[config.mk]
export PLATFORM = asap7
export DESIGN_NAME = mem_tracker_flat
export DESIGN_NICKNAME = d
export VERILOG_FILES = /design/src/rtl/gouram_trace_pkg.sv /design/src/rtl/mem_tracker_if.sv /design/src/rtl/mem_tracker_trace_fifo.sv /design/src/rtl/mem_tracker.sv /design/src/flat_wrapper.sv
export SDC_FILE = /design/constraint.sdc
export NUM_CORES = 1
export LEC_CHECK = 0
export BUFFER_PORTS_ARGS = -buffer_cell BUFx2_ASAP7_75t_R
export CAP_MARGIN = 30
export CORE_UTILIZATION = 61
export CORNER = BC
export DETAILED_ROUTE_END_ITERATION = 16
export PLACE_DENSITY = 0.82
export REMOVE_ABC_BUFFERS = 1
export SYNTH_ARGS = -nofsm -noshare
export SYNTH_HDL_FRONTEND = slang
export SYNTH_SLANG_ARGS = --single-unit
[constraint.sdc]
# times in ps, capacitances in fF
create_clock -name clk -period 270 [get_ports clk]
set_input_delay 13.5 -clock clk [delete_from_list [all_inputs] [get_ports clk]]
set_output_delay 13.5 -clock clk [all_outputs]
set_load 2 [all_outputs]
[src/rtl/gouram_trace_pkg.sv]
// Shared types for the memory-access tracker: pending load/store entries, trace records, FSM states.
// Optional MEM_TRACKER_DATA_EN adds a data field to every trace record.
package gouram_trace_pkg;

    localparam int INSTR_ADDR_W = 16;
    localparam int INSTR_DATA_W = 32;
    localparam int DATA_ADDR_W  = 32;
    localparam int DATA_DATA_W  = 32;
    localparam int TIME_W       = 32;

    typedef enum logic [1:0] {
        TRACK_REQ    = 2'd0,
        TRACK_GRANT  = 2'd1,
        TRACK_RVALID = 2'd2
    } track_state_t;

    typedef struct packed {
        logic [INSTR_DATA_W-1:0] instruction;
        logic [INSTR_ADDR_W-1:0] instr_addr;
        logic [TIME_W-1:0]       dec_end;
    } pending_t;

    typedef struct packed {
        logic [INSTR_DATA_W-1:0] instruction;
        logic [INSTR_ADDR_W-1:0] instr_addr;
        logic [DATA_ADDR_W-1:0]  data_addr;
        logic                    is_store;
        logic                    matched;
        logic [TIME_W-1:0]       dec_end;
        logic [TIME_W-1:0]       req_start;
        logic [TIME_W-1:0]       gnt;
        logic [TIME_W-1:0]       rvalid;
`ifdef MEM_TRACKER_DATA_EN
        logic [DATA_DATA_W-1:0]  data;
`endif
    } mem_trace_t;

    // RISC-V STORE major opcode; lets consumers classify a record's instruction word.
    function automatic logic check_store(input logic [INSTR_DATA_W-1:0] instr);
        return instr[6:0] == 7'b0100011;
    endfunction

endpackage

[src/rtl/mem_tracker_if.sv]
// Trace-record stream from mem_tracker to the trace buffer.
// Handshake: a record transfers on a clock edge where rec_valid && rec_ready; rec_o holds while rec_valid && !rec_ready.
interface mem_tracker_if;
    import gouram_trace_pkg::*;

    logic       rec_valid;
    logic       rec_ready;
    mem_trace_t rec_o;

    modport master (output rec_valid, output rec_o, input rec_ready);
    modport slave  (input rec_valid, input rec_o, output rec_ready);

endinterface

[src/rtl/mem_tracker_trace_fifo.sv]
// Generic typed FIFO with extra-bit pointers; head reads as zero while empty.
// A push to a full FIFO succeeds when a pop happens in the same cycle.
module trace_fifo #(
    parameter type T     = logic [7:0],
    parameter int  DEPTH = 4
) (
    input  logic clk,
    input  logic rst_n,
    input  logic push,
    input  T     wdata,
    input  logic pop,
    output T     rdata,
    output logic full,
    output logic empty
);

    localparam int AW = $clog2(DEPTH);

    logic [AW:0] wr_ptr_q, wr_ptr_d;
    logic [AW:0] rd_ptr_q, rd_ptr_d;
    logic        do_push, do_pop;
    T            mem_q [DEPTH];

    always_comb begin
        empty    = (wr_ptr_q == rd_ptr_q);
        full     = (wr_ptr_q[AW-1:0] == rd_ptr_q[AW-1:0]) && (wr_ptr_q[AW] != rd_ptr_q[AW]);
        // Pop only sees entries written on earlier edges.
        do_pop   = pop && !empty;
        do_push  = push && (!full || do_pop);
        wr_ptr_d = wr_ptr_q + {{AW{1'b0}}, do_push};
        rd_ptr_d = rd_ptr_q + {{AW{1'b0}}, do_pop};
        rdata    = empty ? T'('0) : mem_q[rd_ptr_q[AW-1:0]];
    end

    always_ff @(posedge clk or negedge rst_n) begin
        if (!rst_n) begin
            wr_ptr_q <= '0;
            rd_ptr_q <= '0;
        end else begin
            wr_ptr_q <= wr_ptr_d;
            rd_ptr_q <= rd_ptr_d;
        end
    end

    always_ff @(posedge clk) begin
        if (do_push) begin
            mem_q[wr_ptr_q[AW-1:0]] <= wdata;
        end
    end

endmodule

[src/rtl/mem_tracker.sv]
// Pairs each data-memory req/gnt/rvalid transaction with the oldest pending load/store and emits trace records.
// Define MEM_TRACKER_DATA_EN to carry load/store data in each record.
module mem_tracker
    import gouram_trace_pkg::*;
#(
    parameter int INSTR_ADDR_WIDTH    = INSTR_ADDR_W,
    parameter int INSTR_DATA_WIDTH    = INSTR_DATA_W,
    parameter int DATA_ADDR_WIDTH     = DATA_ADDR_W,
    parameter int DATA_DATA_WIDTH     = DATA_DATA_W,
    parameter int PENDING_BUFFER_SIZE = 8,
    parameter int OUT_BUFFER_SIZE     = 4
) (
    input  logic                        clk,
    input  logic                        rst_n,
    input  logic [31:0]                 counter,
    input  logic                        if_data_ready,
    input  logic [INSTR_DATA_WIDTH-1:0] if_instruction,
    input  logic [INSTR_ADDR_WIDTH-1:0] if_instr_addr,
    input  logic [31:0]                 dec_stage_end,
    input  logic                        data_req,
    input  logic                        data_gnt,
    input  logic                        data_rvalid,
    input  logic [DATA_ADDR_WIDTH-1:0]  data_addr,
    input  logic                        data_we,
    input  logic [DATA_DATA_WIDTH-1:0]  data_rdata,
    input  logic [DATA_DATA_WIDTH-1:0]  data_wdata,
    mem_tracker_if.master               rec_if,
    output logic                        overflow,
    output logic                        unmatched,
    output track_state_t                dbg_state
);

    track_state_t               state_q, state_d;
    logic [31:0]                req_start_q, req_start_d;
    logic [31:0]                gnt_q, gnt_d;
    logic [DATA_ADDR_WIDTH-1:0] addr_q, addr_d;
    logic                       we_q, we_d;
    logic                       overflow_q, overflow_d;
    logic                       unmatched_q, unmatched_d;
`ifdef MEM_TRACKER_DATA_EN
    logic [DATA_DATA_WIDTH-1:0] wdata_q, wdata_d;
`else
    logic                       unused_data;
    assign unused_data = ^{data_rdata, data_wdata};
`endif

    logic       start_req, take_gnt, complete;
    pending_t   pend_in, pend_head;
    logic       pend_full, pend_empty;
    mem_trace_t rec_in, out_head;
    logic       out_full, out_empty, out_pop;

    assign pend_in = '{instruction: if_instruction, instr_addr: if_instr_addr, dec_end: dec_stage_end};

    trace_fifo #(.T(pending_t), .DEPTH(PENDING_BUFFER_SIZE)) u_pend_fifo (
        .clk   (clk),
        .rst_n (rst_n),
        .push  (if_data_ready),
        .wdata (pend_in),
        .pop   (complete),
        .rdata (pend_head),
        .full  (pend_full),
        .empty (pend_empty)
    );

    trace_fifo #(.T(mem_trace_t), .DEPTH(OUT_BUFFER_SIZE)) u_out_fifo (
        .clk   (clk),
        .rst_n (rst_n),
        .push  (complete),
        .wdata (rec_in),
        .pop   (out_pop),
        .rdata (out_head),
        .full  (out_full),
        .empty (out_empty)
    );

    // Tracking FSM: a completing rvalid may chain straight into the next request.
    always_comb begin
        state_d     = state_q;
        req_start_d = req_start_q;
        gnt_d       = gnt_q;
        addr_d      = addr_q;
        we_d        = we_q;
`ifdef MEM_TRACKER_DATA_EN
        wdata_d     = wdata_q;
`endif
        start_req   = 1'b0;
        take_gnt    = 1'b0;
        complete    = 1'b0;

        case (state_q)
            TRACK_REQ: begin
                start_req = data_req;
            end
            TRACK_GRANT: begin
                take_gnt = data_gnt;
            end
            TRACK_RVALID: begin
                if (data_rvalid) begin
                    complete  = 1'b1;
                    start_req = data_req;
                    state_d   = TRACK_REQ;
                end
            end
            default: begin
                state_d = TRACK_REQ;
            end
        endcase

        if (start_req) begin
            req_start_d = counter;
            take_gnt    = data_gnt;
            state_d     = TRACK_GRANT;
        end

        if (take_gnt) begin
            gnt_d   = counter;
            addr_d  = data_addr;
            we_d    = data_we;
`ifdef MEM_TRACKER_DATA_EN
            wdata_d = data_wdata;
`endif
            state_d = TRACK_RVALID;
        end
    end

    always_comb begin
        rec_in             = '0;
        rec_in.instruction = pend_empty ? '0 : pend_head.instruction;
        rec_in.instr_addr  = pend_empty ? '0 : pend_head.instr_addr;
        rec_in.dec_end     = pend_empty ? '0 : pend_head.dec_end;
        rec_in.matched     = !pend_empty;
        rec_in.data_addr   = addr_q;
        rec_in.is_store    = we_q;
        rec_in.req_start   = req_start_q;
        rec_in.gnt         = gnt_q;
        rec_in.rvalid      = counter;
`ifdef MEM_TRACKER_DATA_EN
        rec_in.data        = we_q ? wdata_q : data_rdata;
`endif
    end

    always_comb begin
        out_pop     = !out_empty && rec_if.rec_ready;
        overflow_d  = overflow_q
                    | (if_data_ready && pend_full && !complete)
                    | (complete && out_full && !out_pop);
        unmatched_d = unmatched_q | (complete && pend_empty);
    end

    always_ff @(posedge clk or negedge rst_n) begin
        if (!rst_n) begin
            state_q     <= TRACK_REQ;
            req_start_q <= '0;
            gnt_q       <= '0;
            addr_q      <= '0;
            we_q        <= 1'b0;
            overflow_q  <= 1'b0;
            unmatched_q <= 1'b0;
`ifdef MEM_TRACKER_DATA_EN
            wdata_q     <= '0;
`endif
        end else begin
            state_q     <= state_d;
            req_start_q <= req_start_d;
            gnt_q       <= gnt_d;
            addr_q      <= addr_d;
            we_q        <= we_d;
            overflow_q  <= overflow_d;
            unmatched_q <= unmatched_d;
`ifdef MEM_TRACKER_DATA_EN
            wdata_q     <= wdata_d;
`endif
        end
    end

    assign rec_if.rec_valid = !out_empty;
    assign rec_if.rec_o     = out_head;
    assign overflow         = overflow_q;
    assign unmatched        = unmatched_q;
    assign dbg_state        = state_q;

endmodule
[src/flat_wrapper.sv]
// flat-port wrapper written by rule: the top's interface ports become plain ports
module mem_tracker_flat import gouram_trace_pkg::*;
#(
    parameter int INSTR_ADDR_WIDTH    = INSTR_ADDR_W,
    parameter int INSTR_DATA_WIDTH    = INSTR_DATA_W,
    parameter int DATA_ADDR_WIDTH     = DATA_ADDR_W,
    parameter int DATA_DATA_WIDTH     = DATA_DATA_W,
    parameter int PENDING_BUFFER_SIZE = 8,
    parameter int OUT_BUFFER_SIZE     = 4
)
  (clk, rst_n, counter, if_data_ready, if_instruction, if_instr_addr, dec_stage_end, data_req, data_gnt, data_rvalid, data_addr, data_we, data_rdata, data_wdata, overflow, unmatched, dbg_state, rec_if_rec_valid, rec_if_rec_o, rec_if_rec_ready);
  mem_tracker_if rec_if_i ();
  input  logic clk;
  input  logic rst_n;
  input  logic [31:0] counter;
  input  logic if_data_ready;
  input  logic [INSTR_DATA_WIDTH-1:0] if_instruction;
  input  logic [INSTR_ADDR_WIDTH-1:0] if_instr_addr;
  input  logic [31:0] dec_stage_end;
  input  logic data_req;
  input  logic data_gnt;
  input  logic data_rvalid;
  input  logic [DATA_ADDR_WIDTH-1:0] data_addr;
  input  logic data_we;
  input  logic [DATA_DATA_WIDTH-1:0] data_rdata;
  input  logic [DATA_DATA_WIDTH-1:0] data_wdata;
  output logic overflow;
  output logic unmatched;
  output track_state_t dbg_state;
  output wire logic [$bits(rec_if_i.rec_valid)-1:0] rec_if_rec_valid;
  output wire logic [$bits(rec_if_i.rec_o)-1:0] rec_if_rec_o;
  input wire logic [$bits(rec_if_i.rec_ready)-1:0] rec_if_rec_ready;
  assign rec_if_rec_valid = rec_if_i.rec_valid;
  assign rec_if_rec_o = rec_if_i.rec_o;
  assign rec_if_i.rec_ready = rec_if_rec_ready;
  mem_tracker #(.INSTR_ADDR_WIDTH(INSTR_ADDR_WIDTH), .INSTR_DATA_WIDTH(INSTR_DATA_WIDTH), .DATA_ADDR_WIDTH(DATA_ADDR_WIDTH), .DATA_DATA_WIDTH(DATA_DATA_WIDTH), .PENDING_BUFFER_SIZE(PENDING_BUFFER_SIZE), .OUT_BUFFER_SIZE(OUT_BUFFER_SIZE)) u_core (.clk(clk), .rst_n(rst_n), .counter(counter), .if_data_ready(if_data_ready), .if_instruction(if_instruction), .if_instr_addr(if_instr_addr), .dec_stage_end(dec_stage_end), .data_req(data_req), .data_gnt(data_gnt), .data_rvalid(data_rvalid), .data_addr(data_addr), .data_we(data_we), .data_rdata(data_rdata), .data_wdata(data_wdata), .rec_if(rec_if_i), .overflow(overflow), .unmatched(unmatched), .dbg_state(dbg_state));
endmodule
==> results of run 1 <==
[metrics by stage]
stage / TNS (ps) / power [mW] / cell area, µm² / worst slack [ps] / utilization
after floorplan: -4327730 / 37.1 / 977 / -3717 / -
after global placement: 0 / 43.7 / 1050 / 2.08 / 0.625
after detailed placement: 0 / 44.0 / 1050 / 2.16 / 0.625
after CTS: -9201 / 51.9 / 1170 / -47.9 / 0.693
after global routing: -16540 / 55.1 / 1190 / -65.0 / 0.704
final: -12498 / 53.8 / 1190 / -55.2 / 0.704
[layout by cell type (no fill, tap or decap), drive strengths merged, types with 2 or more instances in the layout]
| cell type | n |
|---|---|
| BUF | 1797 |
| DFFHQN | 1480 |
| NAND2 | 1032 |
| INV | 782 |
| AO21 | 703 |
| OA21 | 497 |
| NOR2 | 484 |
| AO32 | 481 |
| OA211 | 421 |
| OAI22 | 320 |
| AND3 | 238 |
| AND2 | 204 |
| AOI21 | 194 |
| DFFASRHQN | 115 |
| TIEHI | 115 |
| XNOR2 | 12 |
| XOR2 | 6 |
| OR5 | 4 |
| AND4 | 3 |
| CKINVDC | 3 |
| OR2 | 3 |
| AND5 | 3 |
| OR4 | 2 |
[power breakdown]
group	total [mW]	leakage, nW	internal [mW]	switching (mW)
Sequential	19.9	239	16.8	3.02
Clock	6.75	34.8	3.53	3.22
Combinational	27.2	453	14.1	13.0
Total	53.8	728	34.5	19.3
[metal layers]
metal	vias up	GRT usage
M7	-	0.000207
M6	0	0
M5	8	0.0239
M4	607	0.0343
M3	6740	0.343
M2	41900	0.358
M1	28400	-
[worst register-to-register path, delay by kind of cell (launching register included)]
kind,cells,stage delay [ps]
AO/OA/AOI/OAI,4,200
flip-flops,1,47
buffers and inverters,2,46
[state kept, by name, summed over array words and instances, names as in the netlist]
signal                       count
u_core.unmatched                 1
u_core.dbg_state                 2
u_core.u_out_fifo.mem_q        840
u_core.addr_q                   32
u_core.u_pend_fifo.rd_ptr_q      4
u_core.overflow                  1
u_core.gnt_q                    32
u_core.u_pend_fifo.wr_ptr_q      4
u_core.we_q                      1
u_core.u_out_fifo.rd_ptr_q       3
u_core.u_pend_fifo.mem_q       640
u_core.u_out_fifo.wr_ptr_q       3
u_core.req_start_q              32
[cell type report]
class / instances / area share
clock buffers: 120 / 0.0279
clock inverters: 26 / 0.00235
inverters: 759 / 0.0283
multi-input cells: 4611 / 0.393
flip-flops and latches: 1595 / 0.400
well taps: 381 / 0.00936
tie cells: 115 / 0.00424
repair buffers: 1677 / 0.134
[cell families after synthesis]
family / synth area share
AND/OR/NAND/NOR: 0.168
buffers and inverters: 0.0921
XOR/XNOR: 0.00279
flip-flops: 0.460
AO/OA/AOI/OAI: 0.277
other: 0.0000423
[what timing repair did]
action	4_1_cts	5_1_grt
hold buffers	886	0
cloned	24	40
resized for setup	180	272
pin swaps	30	52
endpoints found under the hold margin	997	0
setup endpoints to repair	211	702
setup buffers	25	28
[worst max-delay path by stage]
stage                                   start                              end  slack, ps  cells past startpoint
2_1_floorplan  u_core.u_pend_fifo.rd_ptr_q[0]  u_core.u_out_fifo.mem_q[0][208]      -3717                      5
3_3_place_gp    u_core.u_out_fifo.wr_ptr_q[2]  u_core.u_out_fifo.mem_q[3][128]          2                      6
3_5_place_dp    u_core.u_out_fifo.wr_ptr_q[2]  u_core.u_out_fifo.mem_q[3][128]          2                      6
4_1_cts         u_core.u_out_fifo.rd_ptr_q[1]                rec_if_rec_o[136]        -48                      7
5_1_grt         u_core.u_out_fifo.rd_ptr_q[1]                rec_if_rec_o[177]        -65                      9
6_report        u_core.u_out_fifo.rd_ptr_q[1]                rec_if_rec_o[113]        -55                      7
==> flow_metrics.tcl, run 1 <==
set metrics [dict create \
    failed_checks "slew limit, setup timing" \
    worst_slack_ps -55.2 \
    htreeDepth 3 \
    routed_wl_mm 25.9 \
    synth.area.top_cells "DFFHQNx1, NAND2x1, AO21x1" \
    synth.avg_cell_area_um2 0.135 \
    critPathLaunchType "flip-flop" \
    fin_skew_ps 8.47 \
    timing.rr.end "u_core.u_out_fifo.mem_q[2][194]" \
    ys_types 35 \
    grt_max_degree 174 \
    fmax_mhz 3070 \
    num_rows 152 \
    pin_count 431 \
    hold_violations 0 \
    yosysTopAreaCell "DFFHQNx1" \
    drtIter0Drc 2245 \
    status "finished with violations" \
    fp.coreArea_mm2 0.00169 \
    multi_input_area_um2 466 \
    grt-ovfl-total 0 \
    die_h_um 43.2 \
    numClockSinks 1595 \
    cp_slowest_stage_delay_ps 47 \
    numCtsBuffers 80 \
    fin_crit_sh 1.20 \
    dp.cells 8138 \
    worstHoldEndpoint "u_core.u_out_fifo.mem_q[1][15]" \
    topRoutingLayerUsed "M6" \
    hold_path_class "in -> reg" \
    n_fill_cell 7266 \
    synthFlopType "DFFHQNx1" \
    rsz0062_at_grt "yes" \
    setup_viol 600 \
    cts_buffer_depth 3 \
    min_path_cells 7 \
    nNetsFinal 9055 \
    dr_wl_m3_mm 13.3 \
    whs_ps 7.81 \
    worstRegToRegCells 6 \
    ys_top_cells_by_count "DFFHQNx1, NAND2x1, INVx1" \
    ant_nets 0 \
    ys_warn_count 1 \
    root_buffer "BUFx8" \
    drt_first_pass_iters 6 \
    yosysTopAreaCellShare 0.417 \
    grt_pass1_wl_mm 37.7 \
    synth_most_common_cell "DFFHQNx1" \
    grt_pass1_vias 69200 \
    critPathTopFamily "buffers and inverters" \
    die_w_um 43.2 \
    yosysSeqAreaShare 0.460 \
    hold_start "counter[15]" \
    dieArea_mm2 0.00186 \
    ys_ff_latch 1595 \
    crit_path_top_delay_cell "DFFASRHQNx1" \
    worst-endpoint-required_ps 257 \
    m2_length_mm 7.94 \
    cp-end-kind "output port" \
    finalNonFillerCells 9284 \
    synth_area_mm2 0.00103 \
    dr_wl_m4_mm 3.98 \
    path_buf_inv 5 \
    max_cap_violations 0 \
    port_buffers 366 \
    place.gp.congestion 0.582 \
    r2r-start "u_core.u_pend_fifo.rd_ptr_q[0]" \
    vdd_drop_max_mv 18.1 \
    slew_headroom -0.0335 \
    dr_total_vias 77700 \
    dp_hpwl_mm 15.0 \
    vias_per_cell 8.36 \
    wire_per_inst_um 2.79 \
    drive_above_1_share 0.338 \
    slew_violations 21 \
    p_leak_nw 728 \
    worstPathArrival_ps 312 \
    period_needed_ps 325 \
    ff_latch_area_um2 475 \
    cts_tree "built" \
    track_usage 0.157 \
    synthCells 7656 \
    synthArstFlopShare 0.0721 \
    crit_top_cell "BUFx6f" \
    diodes 0 \
    initial_core_util 0.613 \
    p_per_area_mw_per_mm2 45300 \
    cp_cell_sequence "BUFx6f > BUFx6f > BUFx12f > BUFx10 > OA211x2 > OA21x2 > BUFx2" \
    drcViolationCount 0 \
    setup.worst_path.class "reg -> out" \
    areaGrowthSynthToFinish_pct 14.8 \
    insertion_delay_ps 86 \
    path_clk_slew_ps 18 \
    worstMarginPinSlew_ps 331 \
    crit_fanout 36 \
    ff2ff_setup_slack_ps -30 \
]
Power figures use the tool's default switching activity.
==> run 2: changes to the inputs <==
--- a/config.mk
+++ b/config.mk
@@ -5,13 +5,15 @@
 export SDC_FILE = /design/constraint.sdc
 export NUM_CORES = 1
 export LEC_CHECK = 0
+export ABC_AREA = 1
 export BUFFER_PORTS_ARGS = -buffer_cell BUFx2_ASAP7_75t_R
 export CAP_MARGIN = 30
-export CORE_UTILIZATION = 61
+export CORE_UTILIZATION = 62
 export CORNER = BC
 export DETAILED_ROUTE_END_ITERATION = 16
 export PLACE_DENSITY = 0.82
 export REMOVE_ABC_BUFFERS = 1
+export SKIP_LAST_GASP = 1
 export SYNTH_ARGS = -nofsm -noshare
 export SYNTH_HDL_FRONTEND = slang
 export SYNTH_SLANG_ARGS = --single-unit
==> run 2 against run 1 <==
Net effect: the run still ends with slew limit, setup timing unresolved; area after synthesis is 15% higher; global-route usage is 0.34 points higher; cell count is 16% higher; total power is 16% higher; sequential power is 4% lower; critical endpoint is now rec_if_rec_o[13]; largest cell class is now multi-input combinational cells; largest power group unchanged.
==> flow_metrics.tcl, run 2 <==
set metrics [dict create \
    worst_slack_ps -40.8 \
    synthArstFlopShare 0.0721 \
    r2r-start "u_core.dbg_state[0]" \
    htreeDepth 3 \
    ys_ff_latch 1595 \
    nNetsFinal 10500 \
    yosysTopAreaCell "DFFHQNx1" \
    worstMarginPinSlew_ps 339 \
    max_cap_violations 0 \
    numCtsBuffers 82 \
    dp_hpwl_mm 17.8 \
    root_buffer "BUFx16f" \
    critPathLaunchType "flip-flop" \
    grt_max_degree 90 \
    p_total_mw 62.5 \
    yosysTopAreaCellShare 0.361 \
    synthFlopType "DFFHQNx1" \
    fin_skew_ps 14.3 \
    drcViolationCount 0 \
    worst-endpoint-required_ps 257 \
    period_needed_ps 311 \
    crit_path_top_delay_cell "DFFASRHQNx1" \
    cp_cell_sequence "XNOR2x1 > NAND2x1 > BUFx3 > NOR2x2 > BUFx12f > BUFx12f > BUFx12f > AOI21x1 > BUFx2" \
    fin_crit_sh 1.15 \
    cts_buffer_depth 3 \
    hold_violations 0 \
    synth.area.top_cells "DFFHQNx1, AO21x1, OAI21x1" \
    startpoint "u_core.u_out_fifo.rd_ptr_q[1]" \
    ant_nets 0 \
    insertion_delay_ps 86 \
    fp.coreArea_mm2 0.00192 \
    slew_violations 24 \
    finalNonFillerCells 10700 \
    diodes 0 \
    wire_per_inst_um 2.81 \
    synth_most_common_cell "AO21x1" \
    initial_core_util 0.623 \
    grt_pass1_wl_mm 44.0 \
    track_usage 0.160 \
    status "finished with violations" \
    fmax_mhz 3220 \
    drtIter0Drc 1879 \
    worstRegToRegCells 8 \
    final_common_cell "AO21x1" \
    slew_headroom -0.0605 \
    port_buffers 366 \
    hold_start "dec_stage_end[4]" \
    ys_types 28 \
    mostFrequentLayoutCells "AO21x1, DFFHQNx1, OAI21x1" \
    crit_top_cell "BUFx12f" \
    largest_register_ffs 840 \
    worstPathArrival_ps 297 \
    synth.avg_cell_area_um2 0.131 \
    utilization 0.718 \
    cts_tree "built" \
    dp.cells 9552 \
    die_w_um 45.9 \
    fin_tns_setup_ps -8506 \
    crit_fanout 6 \
    grt-ovfl-total 0 \
    dr_total_vias 89800 \
    rsz0062_at_grt "yes" \
    numClockSinks 1595 \
    ys_top_cells_by_count "AO21x1, DFFHQNx1, OAI21x1" \
    cp_slowest_stage_delay_ps 51 \
    path_clk_slew_ps 21 \
    vias_per_cell 8.37 \
    die_h_um 45.9 \
    setup.worst_path.end "rec_if_rec_o[13]" \
    ys_warn_count 1 \
    routed_wl_mm 30.2 \
    setup.worst_path.class "reg -> out" \
    hold_path_class "in -> reg" \
    yosysSeqAreaShare 0.398 \
    failed_checks "slew limit, setup timing" \
    pin_count 431 \
    areaGrowthSynthToFinish_pct 15.3 \
    p_per_area_mw_per_mm2 45400 \
    grt_pass1_vias 81000 \
    vdd_drop_max_mv 19.8 \
    dieArea_mm2 0.00211 \
    setup_viol 437 \
    cp-end-kind "output port" \
    ff2ff_setup_slack_ps -39 \
    drt_first_pass_iters 6 \
    timing.rr.end "u_core.req_start_q[23]" \
    drive_above_1_share 0.249 \
    p_leak_nw 819 \
    place.gp.congestion 0.575 \
    synth_area_mm2 0.00119 \
    num_rows 162 \
    synthCells 9110 \
]
[run 2: cell count changes in the layout (fill, tap and decap cells not counted), moves of 141 or more]
cell	change
OAI21x1	+1147
AND3x1	-200
AO21x1	+1137
OAI22x1	-320
NOR2x1	-413
AOI21x1	+419
BUFx3	+141
OA211x2	-421
NAND3x1	+642
AO32x1	-480
OA21x2	-157
[run 2: worst min-delay path by stage]
stage	end	cells past startpoint
3_3_place_gp	u_core.req_start_q[11]	1
5_1_grt	u_core.req_start_q[29]	7
6_report	u_core.u_pend_fifo.mem_q[5][4]	7
2_1_floorplan	u_core.addr_q[0]	0
4_1_cts	u_core.u_pend_fifo.mem_q[4][28]	7
3_5_place_dp	u_core.req_start_q[11]	1
[run 2: logic make-up after synthesis]
kind of cell,count (synthesis),share of synthesized area
other,1,0.0000366
AOI/OAI and AO/OA,3942,0.336
buffers and inverters,1711,0.0887
and+or+nand+nor,1841,0.175
xor gates and xnor gates,20,0.00270
DFF,1595,0.398
[run 2: routing by layer]
layer,routed length [µm],share of wire,global-route usage,up-vias
M7,0,0,0,-
M6,8,0.00027,0,0
M5,524,0.017,0.0202,10
M4,4720,0.16,0.0334,505
M3,15400,0.51,0.345,7488
M2,9520,0.32,0.377,49300
M1,-,-,-,32500
[run 2: worst max-delay path: cells and delay by family (launching register included)]
| family | cells | cell delay (ps) |
|---|---|---|
| AO/OA/AOI/OAI | 1 | 13 |
| XOR/XNOR | 1 | 20 |
| buffers and inverters | 5 | 91 |
| flip-flops | 1 | 51 |
| AND/OR/NAND/NOR | 2 | 26 |
[run 2: what timing repair did]
action / 4_1_cts / 5_1_grt
setup endpoints to repair: 211 / 728
gates cloned: 19 / 74
gates resized for setup: 149 / 436
hold endpoints to repair: 997 / 0
hold buffers: 814 / 0
setup buffers: 37 / 85
pin swaps: 9 / 77
[run 2: cell type report]
class	count	area [µm²]
Fill cell	8283	541
Timing Repair Buffer	1857	187
Clock inverter	13	1.39
Sequential cell	1595	475
Multi-Input combinational cell	5803	614
Tie cell	115	5.03
Clock buffer	138	46.4
Tap cell	406	11.8
Inverter	798	35.7
[run 2: report_power, final]
part / internal, mW / total, mW / switching (mW)
clock: 5.11 / 8.38 / 3.28
combinational: 15.4 / 34.9 / 19.5
sequential: 16.6 / 19.2 / 2.68
[run 2: through the flow]
stage | hold WS (ps) | instance area, µm² | worst slack (ps)
2_1_floorplan | -3.40 | 1130 | -3795
4_1_cts | 0.0349 | 1340 | -53.0
5_1_grt | 9.03 | 1380 | -52.9
3_3_place_gp | 26.4 | 1220 | 5.79
3_5_place_dp | 25.8 | 1220 | 1.94
6_report | 11.1 | 1380 | -40.8
